**config.mk**
```make
export PLATFORM = ihp-sg13g2
export DESIGN_NAME = bot_motion_fsm
export DESIGN_NICKNAME = d
export VERILOG_FILES = /design/src/rtl/bot_motion_fsm.sv
export SDC_FILE = /design/constraint.sdc
export NUM_CORES = 1
export LEC_CHECK = 0
export BUFFER_PORTS_ARGS = -buffer_cell sg13g2_buf_2
export CAP_MARGIN = 0
export CELL_PAD_IN_SITES_DETAIL_PLACEMENT = 0
export CELL_PAD_IN_SITES_GLOBAL_PLACEMENT = 1
export CORE_MARGIN = 30
export CORE_UTILIZATION = 42
export DETAILED_ROUTE_END_ITERATION = 12
export PLACE_DENSITY_LB_ADDON = 0.1
export SYNTH_ARGS = -nofsm -noshare
export SYNTH_HDL_FRONTEND = slang
export SYNTH_SLANG_ARGS = --single-unit
```
**constraint.sdc**
```tcl
create_clock -name clk -period 1.7 [get_ports clk]
set_clock_uncertainty 0.05 [all_clocks]
set_input_delay 0.255 -clock clk [delete_from_list [all_inputs] [get_ports clk]]
set_output_delay 0.255 -clock clk [all_outputs]
set_load 0.005 [all_outputs]
```
**src/rtl/bot_motion_fsm.sv**
```systemverilog
// Warehouse bot navigation FSM driving the shared 3-bit state bus (PICK_BOX = 101 for the claw).
// Latency: 1 cycle from sampled inputs to registered outputs; no backpressure, inputs are levels.
module bot_motion_fsm #(
    parameter int PICK_CYCLES  = 8,
    parameter int DROP_CYCLES  = 8,
    parameter int OBST_TIMEOUT = 16,
    parameter int CNT_W        = 8
) (
    input  logic             clk,
    input  logic             rst_n,
    input  logic             start,
    input  logic             halt,
    input  logic             obstacle,
    input  logic             box_detected,
    input  logic             at_drop_zone,
    input  logic             line_left,
    input  logic             line_right,
    input  logic             clear_fault,
    output logic [2:0]       state,
    output logic             carrying,
    output logic [CNT_W-1:0] box_count,
    output logic             fault
);

    localparam int MAXC_A = (PICK_CYCLES > DROP_CYCLES) ? PICK_CYCLES : DROP_CYCLES;
    localparam int MAXC   = (MAXC_A > OBST_TIMEOUT) ? MAXC_A : OBST_TIMEOUT;
    localparam int CW     = $clog2(MAXC + 1);

    localparam logic [CW-1:0] PICK_LAST = CW'(PICK_CYCLES - 1);
    localparam logic [CW-1:0] DROP_LAST = CW'(DROP_CYCLES - 1);
    localparam logic [CW-1:0] OBST_LAST = CW'(OBST_TIMEOUT - 1);

    typedef enum logic [2:0] {
        IDLE          = 3'b000,
        MOVE          = 3'b001,
        TURN_LEFT     = 3'b010,
        TURN_RIGHT    = 3'b011,
        OBSTACLE_WAIT = 3'b100,
        PICK_BOX      = 3'b101,
        DROP_BOX      = 3'b110,
        FAULT         = 3'b111
    } state_t;

    state_t           state_q, state_d;
    logic [CW-1:0]    cnt_q, cnt_d;
    logic             carrying_q, carrying_d;
    logic [CNT_W-1:0] box_count_q, box_count_d;
    logic             fault_q;

    // The counter is zero in every state that does not count, so each counting state starts from 0.
    always_comb begin
        state_d     = state_q;
        cnt_d       = '0;
        carrying_d  = carrying_q;
        box_count_d = box_count_q;
        case (state_q)
            IDLE: if (start) state_d = MOVE;
            MOVE: begin
                if (halt)                             state_d = IDLE;
                else if (obstacle)                    state_d = OBSTACLE_WAIT;
                else if (!carrying_q && box_detected) state_d = PICK_BOX;
                else if (carrying_q && at_drop_zone)  state_d = DROP_BOX;
                else if (line_left && !line_right)    state_d = TURN_LEFT;
                else if (line_right && !line_left)    state_d = TURN_RIGHT;
            end
            TURN_LEFT: begin
                if (halt)                           state_d = IDLE;
                else if (obstacle)                  state_d = OBSTACLE_WAIT;
                else if (!line_left || line_right)  state_d = MOVE;
            end
            TURN_RIGHT: begin
                if (halt)                           state_d = IDLE;
                else if (obstacle)                  state_d = OBSTACLE_WAIT;
                else if (!line_right || line_left)  state_d = MOVE;
            end
            OBSTACLE_WAIT: begin
                if (!obstacle)               state_d = MOVE;
                else if (cnt_q == OBST_LAST) state_d = FAULT;
                else                         cnt_d   = cnt_q + CW'(1);
            end
            PICK_BOX: begin
                if (cnt_q == PICK_LAST) begin
                    state_d    = MOVE;
                    carrying_d = 1'b1;
                end else begin
                    cnt_d = cnt_q + CW'(1);
                end
            end
            DROP_BOX: begin
                if (cnt_q == DROP_LAST) begin
                    state_d     = MOVE;
                    carrying_d  = 1'b0;
                    box_count_d = box_count_q + CNT_W'(1);
                end else begin
                    cnt_d = cnt_q + CW'(1);
                end
            end
            FAULT:   if (clear_fault) state_d = IDLE;
            default: state_d = IDLE;
        endcase
    end

    always_ff @(posedge clk or negedge rst_n) begin
        if (!rst_n) begin
            state_q     <= IDLE;
            cnt_q       <= '0;
            carrying_q  <= 1'b0;
            box_count_q <= '0;
            fault_q     <= 1'b0;
        end else begin
            state_q     <= state_d;
            cnt_q       <= cnt_d;
            carrying_q  <= carrying_d;
            box_count_q <= box_count_d;
            fault_q     <= (state_d == FAULT);
        end
    end

    assign state     = state_q;
    assign carrying  = carrying_q;
    assign box_count = box_count_q;
    assign fault     = fault_q;

endmodule

```
Word-level counts from Yosys, hierarchy flattened --
Index checks and enable logic that the tools add are counted. W data, S select, Z words.
Word-level totals: output and inout port bits 13, bits in registers 18
Cells by class: add/sub/neg operators 2, equal/unequal tests 12, muxes and demuxes 25, reductions and logical operators 14
Operators with widths (count):
- $mux W3 | 17
- $pmux W3 S7 | 1
- $eq A3 B3 Y1 const B | 5
- $mux W5 | 3
- $pmux W5 S2 | 1
- $add A8 B1 Y8 const B | 1
- $eq A3 B2 Y1 const B | 2
- $add A5 B1 Y5 const B | 1
- $eq A5 B3 Y1 const B | 1
- $eq A5 B4 Y1 const B | 1
- $logic_and A1 B1 Y1 | 4
- $ne A2 B2 Y1 const B | 2
- $eq A3 B1 Y1 const B | 1
- $logic_not A1 Y1 | 3
- $logic_not A3 Y1 | 1
- $reduce_and A3 Y1 | 1
- $logic_or A1 B1 Y1 | 2
- $mux W1 | 2
- $pmux W1 S2 | 1
- $reduce_and A2 Y1 | 1
- $reduce_bool A2 Y1 | 1
- $reduce_or A2 Y1 | 1

Longest topological paths before layout --
Gate-level depths: netlist of the first run.
depth in word-level cells 10, depth in mapped cells 6, mapped depth without buffers 5

Worst setup path after synthesis of the first run --
Ideal clock, no wire load.
path type register -> register, from register state_q[2] (netlist: state[2]), to register box_count_q[7] (netlist: box_count[7]), stages on the path, launching flop included 6, path slack 0.414 ns, data required time 1.528 ns, arrival 1.114 ns, setup time 0.122 ns, clock period less this slack 1.286 ns, cell sequence dfrbpq_1 > nand3b_1 > nor4_2 > and4_2 > nand4_1 > xnor2_1
On the way: longest elaborated chain between the ends 2
RTL lines:
- start, declared | line 44 | state_t state_q, state_d;
- start signal, assigned | line 111 | state_q <= state_d;
- $eq A3 B3 Y1 | line 56 | case (state_q)
- $reduce_and A2 Y1 (no source line)
- end signal, assigned | line 114 | box_count_q <= box_count_d;
- end, declared | line 47 | logic [CNT_W-1:0] box_count_q, box_count_d;
Every way passes these cells. A chain may end at the register's enable or synchronous reset.

Final worst setup path of the first run --
Ends and elaborated chain as after synthesis.

==> results of run 1 <==
area by class of cell:
cell class / count / area, um^2 / share of cell area (%)
Multi-Input combinational cell: 90 / 913 / 43.0
Sequential cell: 18 / 882 / 41.6
Timing Repair Buffer: 27 / 238 / 11.2
Clock buffer: 5 / 45.4 / 2.14
Inverter: 6 / 32.7 / 1.54
Clock inverter: 2 / 10.9 / 0.513
synth_stat cells (all sizes together), types with 2 or more instances:
cell    count
xnor2       8
dfrbpq     18
nand4       2
nand3       8
a21oi       8
xor2        4
nand2b      6
o21ai       7
nand2      15
a221oi      3
nand3b      5
a22oi       2
and3        2
nor4        3
nor2       13
inv         6
buf         3
final timing paths:
check | start | end | slack [ns] | depth (start not counted)
setup / recovery | state[2] | box_count[7] | 0.25 | 5
hold / removal | rst_n | cnt_q[2] | 0.23 | 1
setup reg to reg | state[2] | box_count[7] | 0.25 | 5
min in group clk | box_count[7] | box_count[7] | 0.24 | 1
max in group asynchronous | rst_n | box_count[6] | 0.92 | 3
hold reg to reg | box_count[7] | box_count[7] | 0.24 | 1
power breakdown:
group / switching [mW] / total [mW] / internal (mW)
logic: 0.140 / 0.230 / 0.0897
clock network: 0.0935 / 0.156 / 0.0619
registers: 0.0501 / 0.680 / 0.630
total: 0.284 / 1.07 / 0.781
sequential cells by signal, indices dropped and copies added (netlist names):
register / cells
fault: 1
state: 3
carrying: 1
box_count: 8
cnt_q: 5
layer usage:
metal,up-vias,routed length [um]
Metal2,407,1870
Metal3,10,1880
Metal1,479,-
Metal5,-,0
Metal4,0,28
cells by family after synthesis:
logic type	after synthesis	share of synthesized area [%]
multiplexers	1	0.981
XOR/XNOR	12	9.42
buffers and inverters	9	2.94
AND/OR/NAND/NOR	57	28.1
AO/OA/AOI/OAI	20	10.9
flip-flops	18	47.7
through the flow:
stage | cell area [um^2] | cells | hold slack [ns] | total power, mW
after global placement | 2060 | 141 | 0.223 | 0.917
final | 2120 | 148 | 0.227 | 1.07
after floorplan | 1850 | 117 | 0.218 | 0.827
after CTS | 2120 | 148 | 0.228 | 1.07
after detailed placement | 2060 | 141 | 0.224 | 0.920
after global routing | 2120 | 148 | 0.216 | 1.12
==> results.yml, run 1 <==
status:
  status: "finished clean"
clocking:
  clock_tree_from_tritoncts: "built"
  clkLatencyLatePin_ns: 0.19
  clock-sinks: 18
  clkSlewWorstSetupHoldPaths_ns: 0.06
  post_cts.repair.setup_buffers: 0
  cts_resized: 0
  clockBufferDepth: 2
  cts_hold_buffers: 0
  root_buffer: "buf_2"
  cts_buffer_count: 5
  ctsHtreeMaxLevel: 2
synthesis:
  synth_top_cell_area_share_pct: 47.7
  synth_ff_type: "dfrbpq_1"
  synth_cell_type_count: 22
  netlist_top_cells_area: "dfrbpq_1 (48%), xnor2_1 (6.3%), nand2_1 (5.9%)"
  yosysSeqAreaShare_pct: 47.7
  synthesis.instances: 117
  synth.ff_latch_count: 18
  mappedNetlistNets: 127
  yosysWarningCount: 1
  synth.largest_area_cell: "dfrbpq_1"
  avgSynthCellArea_um2: 15.8
  synth_area_um2: 1850
grt:
  grt_use_metal2_pct: 7.81
  global_route.usage.metal3_pct: 5.83
  global_route.peak_usage_layer: "Metal2"
  antenna_found_initial: 0
  grt_util_all_layers_pct: 3.37
  grt_max_degree: 9
  metal4_usage_pct: 0
  grt_pass1_wl_mm: 5.91
  grt-ovfl-total: 0
  number_of_global_route_vias_before_repair: 929
critical_path:
  timing.critical_path.cells: "nand3b_1 > nor4_2 > and4_2 > nand4_1 > xnor2_1"
  critPathRequiredTime_ns: 1.72
  critical-path-slowest-cell: "dfrbpq_1"
  setup.worst_path.end_class: "register"
  critical_path_start_end_classification: "reg -> reg"
  worst_path_largest_cell_delay_ns: 0.27
  worst_path_dominant_cell_family: "simple AND/OR/NAND/NOR gates"
  critical_path.startpoint_type: "register"
  arrival_ns: 1.47
  critPathMaxFanout: 8
  cp.buffers_inverters: 0
sta:
  unrepaired_setup_endpoints_after_global_routing: "no"
  finalSetupViolations: 0
  fin_crit_ns: 1.45
  setup_slack_ns: 0.254
  slew_headroom_pct: 89.2
  hold_viol_final: 0
  finalCritPeriodShare_pct: 85.1
  drv_slew: 0
  maxClockFrequency_mhz: 691
  worst-slew-pin-transition_ns: 0.270
  timing.setup.tns_ns: 0
  drv_fanout: 0
place:
  dp.final_hpwl_mm: 2.94
  gp_routability_congestion: 0.506
  post-place-ws_ns: 0.269
  buffers_on_ports: 22
layout:
  post-route-util_pct: 50.2
  layout.nets: 158
  mostFrequentLayoutCells: "buf_2 (28), dfrbpq_1 (18), nand2_1 (15)"
  fillerInstances: 253
  layout_commonest_cell: "buf_2"
  layout-area-overhead-vs-synth_pct: 14.7
  share_of_cells_above_drive_strength_1_pct: 20.3
  antenna_cells_inserted: 0
die:
  core_area_um2: 4230
  die_y_um: 126
  die_w_um: 126
  initial_core_util_pct: 43.8
  num_tapcells: 0
  top_level_ports: 23
  rows: 17
  design.die.area_um2: 16000
detailed_routing:
  detailedRoute.firstPassIterationCount: 4
  post_drt_via_cell_ratio: 6.05
  routed_wire_length_per_instance_um: 25.5
  drcViolationCount: 0
  drt-initial-drc-count: 58
  totalWireLength_mm: 3.78
  dr_total_vias: 896
  antenna_left: 0
power:
  power_density_nw_per_um2: 502
  power.ir.vdd_worst_mv: 2.22
  p_leak_nw: 139
min_path:
  timing.hold.worst.class: "in -> async"
run:
  max_cap_violations: 0
Note: power is estimated with default switching activity, not from simulation.
==> inputs of run 2 (changes only) <==
- CELL_PAD_IN_SITES_DETAIL_PLACEMENT: 0 -> not set
- CELL_PAD_IN_SITES_GLOBAL_PLACEMENT: 1 -> not set
- CORE_AREA: not set -> 30 30 93 96
- CORE_MARGIN: 30 -> not set
- CORE_UTILIZATION: 42 -> not set
- DIE_AREA: not set -> 0 0 123 126
==> results.yml, run 2 (synthesized netlist as in run 1, its figures left out) <==
status:
  status: "finished clean"
die:
  core_area_um2: 4010
  die_y_um: 126
  die_w_um: 123
  num_tapcells: 0
  initial_core_util_pct: 46.1
  rows: 17
  top_level_ports: 23
  design.die.area_um2: 15500
grt:
  antenna_found_initial: 0
  grt-ovfl-total: 0
  grt_pass1_wl_mm: 5.70
  number_of_global_route_vias_before_repair: 876
  grt_util_all_layers_pct: 3.43
  grt_max_degree: 9
clocking:
  ctsHtreeMaxLevel: 2
  cts_buffer_count: 5
  cts_resized: 0
  root_buffer: "buf_2"
  clockBufferDepth: 2
  clock-sinks: 18
  post_cts.repair.setup_buffers: 0
  clock_tree_from_tritoncts: "built"
  clkSlewWorstSetupHoldPaths_ns: 0.06
  cts_hold_buffers: 0
  clkLatencyLatePin_ns: 0.19
detailed_routing:
  drcViolationCount: 0
  antenna_left: 0
  drt-initial-drc-count: 25
  totalWireLength_mm: 3.66
  routed_wire_length_per_instance_um: 24.5
  post_drt_via_cell_ratio: 5.84
  detailedRoute.firstPassIterationCount: 4
  dr_total_vias: 870
power:
  power_density_nw_per_um2: 499
  p_switching_mw: 0.277
  share_of_total_power_in_the_clock_network_pct: 14.4
  p_leak_nw: 122
  power.internal_mw: 0.784
  sequentialPowerShare_pct: 63.9
  power.ir.vdd_worst_mv: 10.8
  netSwitchingFraction_pct: 26.1
  combPwrFrac_pct: 21.7
critical_path:
  cp.buffers_inverters: 0
  critPathMaxFanout: 8
  setup.worst_path.end_class: "register"
  critical_path.startpoint_type: "register"
  timing.critical_path.cells: "nand3b_1 > nor4_2 > and4_2 > nand4_1 > xnor2_1"
  arrival_ns: 1.46
  worst_path_dominant_cell_family: "simple AND/OR/NAND/NOR gates"
  worst_path_largest_cell_delay_ns: 0.28
  critPathRequiredTime_ns: 1.73
  critical_path_start_end_classification: "reg -> reg"
  critical-path-slowest-cell: "dfrbpq_1"
place:
  gp_routability_congestion: 0.497
  dp.final_hpwl_mm: 2.91
  buffers_on_ports: 22
layout:
  largest_register_ffs: 8
  multi_input_comb_area_um2: 913
  layout.nets: 159
  mostFrequentLayoutCells: "buf_2 (28), dfrbpq_1 (18), nand2_1 (15)"
  layout_commonest_cell: "buf_2"
  share_of_cells_above_drive_strength_1_pct: 20.1
  layout-area-overhead-vs-synth_pct: 15.1
  sequential_cell_area_um2: 882
  antenna_cells_inserted: 0
  fillerInstances: 248
sta:
  fin_crit_ns: 1.43
  maxClockFrequency_mhz: 698
  worst-slew-pin-transition_ns: 0.301
  timing.hold.ws_ns: 0.232
  drv_slew: 0
  finalCritPeriodShare_pct: 84.3
  unrepaired_setup_endpoints_after_global_routing: "no"
  drv_fanout: 0
  slew_headroom_pct: 88.0
  hold_viol_final: 0
  finalSetupViolations: 0
  timing.setup.tns_ns: 0
min_path:
  timing.hold.worst.class: "reg -> reg"
run:
  max_cap_violations: 0
[run 2: metal layers]
metal,vias to the layer above,wire [um],GRT usage [%]
Metal1,479,-,-
Metal2,377,1980,8.90
Metal3,14,1620,5.29
Metal4,0,52,0
Metal5,-,0,0
[run 2: layout make-up]
class                           instances  area share, %
Clock buffer                            5           2.13
Sequential cell                        18           41.4
Multi-Input combinational cell         90           42.9
Timing Repair Buffer                   28           11.5
Inverter                                6           1.53
Clock inverter                          2          0.512
[run 2: power groups by stage]
stage,registers [mW],logic [mW],clock network (mW)
floorplan,0.669,0.158,0
global placement,0.686,0.230,0
detailed placement,0.688,0.228,0
CTS,0.677,0.231,0.158
global route,0.684,0.258,0.176
finish,0.678,0.230,0.153
[run 2: worst paths after layout]
check	startpoint	endpoint	slack (ns)	cells after the start
worst max-delay path	state[2]	box_count[7]	0.27	5
worst min-delay path	box_count[7]	box_count[7]	0.23	1
worst max register to register	state[2]	box_count[7]	0.27	5
worst min register to register	box_count[7]	box_count[7]	0.23	1
max in group asynchronous	rst_n	box_count[7]	1.07	2
min in group asynchronous	rst_n	box_count[0]	0.25	1
[run 2: metrics by stage]
stage	setup slack, ns	std cells	power (mW)	util, %	instance area (um^2)
finish	0.268	149	1.06	53.1	2130
CTS	0.271	149	1.07	53.1	2130
global placement	0.334	142	0.916	51.7	2070
global route	0.168	149	1.12	53.1	2130
detailed placement	0.289	142	0.916	51.7	2070
floorplan	0.414	117	0.827	-	1850
==> inputs of run 3 (changes only) <==
- ABC_AREA: not set -> 1
- clock period: 1.7 -> 1.3 ns (I/O delays scaled with it)
==> results.yml, run 3 <==
status:
  status: "finished clean"
critical_path:
  critical_path_start_end_classification: "reg -> reg"
  worst_path_largest_cell_delay_ns: 0.26
  timing.critical_path.cells: "inv_1 > nor3_1 > nand2_2 > nor2_1 > xor2_1"
  cp.buffers_inverters: 1
  worst_path_dominant_cell_family: "simple AND/OR/NAND/NOR gates"
  critPathRequiredTime_ns: 1.32
  critical-path-slowest-cell: "dfrbpq_1"
  arrival_ns: 1.16
  critical_path.startpoint_type: "register"
  critPathMaxFanout: 8
  setup.worst_path.end_class: "register"
layout:
  sequential_cell_area_um2: 882
  largest_register_ffs: 8
  multi_input_comb_area_um2: 778
  layout-area-overhead-vs-synth_pct: 15.8
  share_of_cells_above_drive_strength_1_pct: 22.9
  mostFrequentLayoutCells: "nand2_1 (27), buf_2 (27), inv_1 (18), dfrbpq_1 (18), nor2_1 (12)"
  antenna_cells_inserted: 0
  fillerInstances: 246
  layout.nets: 163
power:
  combPwrFrac_pct: 17.7
  power.ir.vdd_worst_mv: 6.03
  netSwitchingFraction_pct: 23.4
  sequentialPowerShare_pct: 66.9
  p_leak_nw: 129
  share_of_total_power_in_the_clock_network_pct: 15.5
  power.internal_mw: 0.987
  p_switching_mw: 0.301
  power_density_nw_per_um2: 634
  totalPowerFinal_mw: 1.29
clocking:
  clock_tree_from_tritoncts: "built"
  clock-sinks: 18
  clockBufferDepth: 2
  clkSlewWorstSetupHoldPaths_ns: 0.06
  clkLatencyLatePin_ns: 0.19
  cts_buffer_count: 5
  cts_hold_buffers: 0
  cts_resized: 0
  root_buffer: "buf_2"
  ctsHtreeMaxLevel: 2
  post_cts.repair.setup_buffers: 0
detailed_routing:
  routed_wire_length_per_instance_um: 20.9
  dr_total_vias: 809
  drcViolationCount: 0
  totalWireLength_mm: 3.20
  antenna_left: 0
  post_drt_via_cell_ratio: 5.29
  drt-initial-drc-count: 44
  detailedRoute.firstPassIterationCount: 4
sta:
  fin_crit_ns: 1.13
  timing.hold.ws_ns: 0.152
  drv_fanout: 0
  slew_headroom_pct: 91.3
  drv_slew: 0
  finalSetupViolations: 0
  maxClockFrequency_mhz: 881
  finalCritPeriodShare_pct: 87.3
  worst-slew-pin-transition_ns: 0.218
  timing.setup.tns_ns: 0
  hold_viol_final: 0
  unrepaired_setup_endpoints_after_global_routing: "no"
  setup_slack_ns: 0.166
die:
  design.die.area_um2: 15500
  die_w_um: 123
  die_y_um: 126
  core_area_um2: 4010
  num_tapcells: 0
  top_level_ports: 23
  initial_core_util_pct: 43.8
  rows: 17
run:
  max_cap_violations: 0
synthesis:
  yosysWarningCount: 1
  synth_top_cell_area_share_pct: 50.3
  synth.largest_area_cell: "dfrbpq_1"
  synth.ff_latch_count: 18
  synth_cell_type_count: 21
  mappedNetlistNets: 131
  yosysSeqAreaShare_pct: 50.3
  netlist_top_cells_area: "dfrbpq_1 (50%), nand2_1 (11%), inv_1 (5.0%)"
  synthMostInstantiatedCell: "nand2_1"
  synth_ff_type: "dfrbpq_1"
  synthesis.instances: 121
  ys_top_cells_by_count: "nand2_1 (27), dfrbpq_1 (18), inv_1 (16), nor2_1 (12), nor3_1 (8)"
  avgSynthCellArea_um2: 14.5
  synth_area_um2: 1750
min_path:
  timing.hold.worst.class: "in -> async"
grt:
  grt_util_all_layers_pct: 3.04
  grt_max_degree: 9
  number_of_global_route_vias_before_repair: 847
  antenna_found_initial: 0
  grt_pass1_wl_mm: 5.08
  grt-ovfl-total: 0
place:
  dp.final_hpwl_mm: 2.70
  buffers_on_ports: 22
  post-place-ws_ns: 0.182
  gp_routability_congestion: 0.499
-- run 3: layout make-up --
cell class | instances | area share [%]
Sequential cell | 18 | 43.4
Clock buffer | 5 | 2.23
Clock inverter | 2 | 0.536
Inverter | 17 | 4.64
Multi-Input combinational cell | 86 | 38.3
Timing Repair Buffer | 25 | 10.9
-- run 3: final timing paths --
kind / startpoint / end / slack [ns] / cells after the start
max: state[2] / box_count[3] / 0.17 / 5
min: rst_n / cnt_q[3] / 0.15 / 1
max reg2reg: state[2] / box_count[3] / 0.17 / 5
min reg2reg: box_count[7] / box_count[7] / 0.23 / 1
max in group asynchronous: rst_n / box_count[6] / 0.76 / 2
min in group clk: halt / state[2] / 0.21 / 3
-- run 3: worst reg2reg max path, stage delays in order (launching register included) --
cell and delay [ns]:
dfrbpq_1 0.26, inv_1 0.13, nor3_1 0.17, nand2_2 0.16
nor2_1 0.13, xor2_1 0.12
-- run 3: per-layer routing --
metal,share of wire (%),track usage (%),up-vias,wire (um)
Metal5,0,0,-,0
Metal4,0.19,0,0,6
Metal3,46,5.18,4,1490
Metal2,53,7.23,340,1710
Metal1,-,-,465,-
-- run 3: logic make-up (layout without fill, tap and decap cells) --
family | count (synthesis) | after routing | share of synthesized area [%]
AO/OA/AOI/OAI | 12 | 12 | 6.51
AND/OR/NAND/NOR | 67 | 67 | 32.1
buffers and inverters | 17 | 49 | 5.38
flip-flops | 18 | 18 | 50.3
XOR/XNOR | 7 | 7 | 5.79
-- run 3: stage by stage --
stage / area [um^2] / instances / util [%]
6_report: 2030 / 153 / 50.7
3_5_place_dp: 1980 / 146 / 49.3
2_1_floorplan: 1750 / 121 / -
3_3_place_gp: 1980 / 146 / 49.3
5_1_grt: 2030 / 153 / 50.7
4_1_cts: 2030 / 153 / 50.7
-- run 3: power groups by stage --
stage	registers (mW)	clock network (mW)	logic, mW
final	0.861	0.199	0.227
after global routing	0.869	0.228	0.259
after CTS	0.862	0.207	0.227
after detailed placement	0.875	0	0.225
after global placement	0.872	0	0.227
after floorplan	0.867	0	0.145
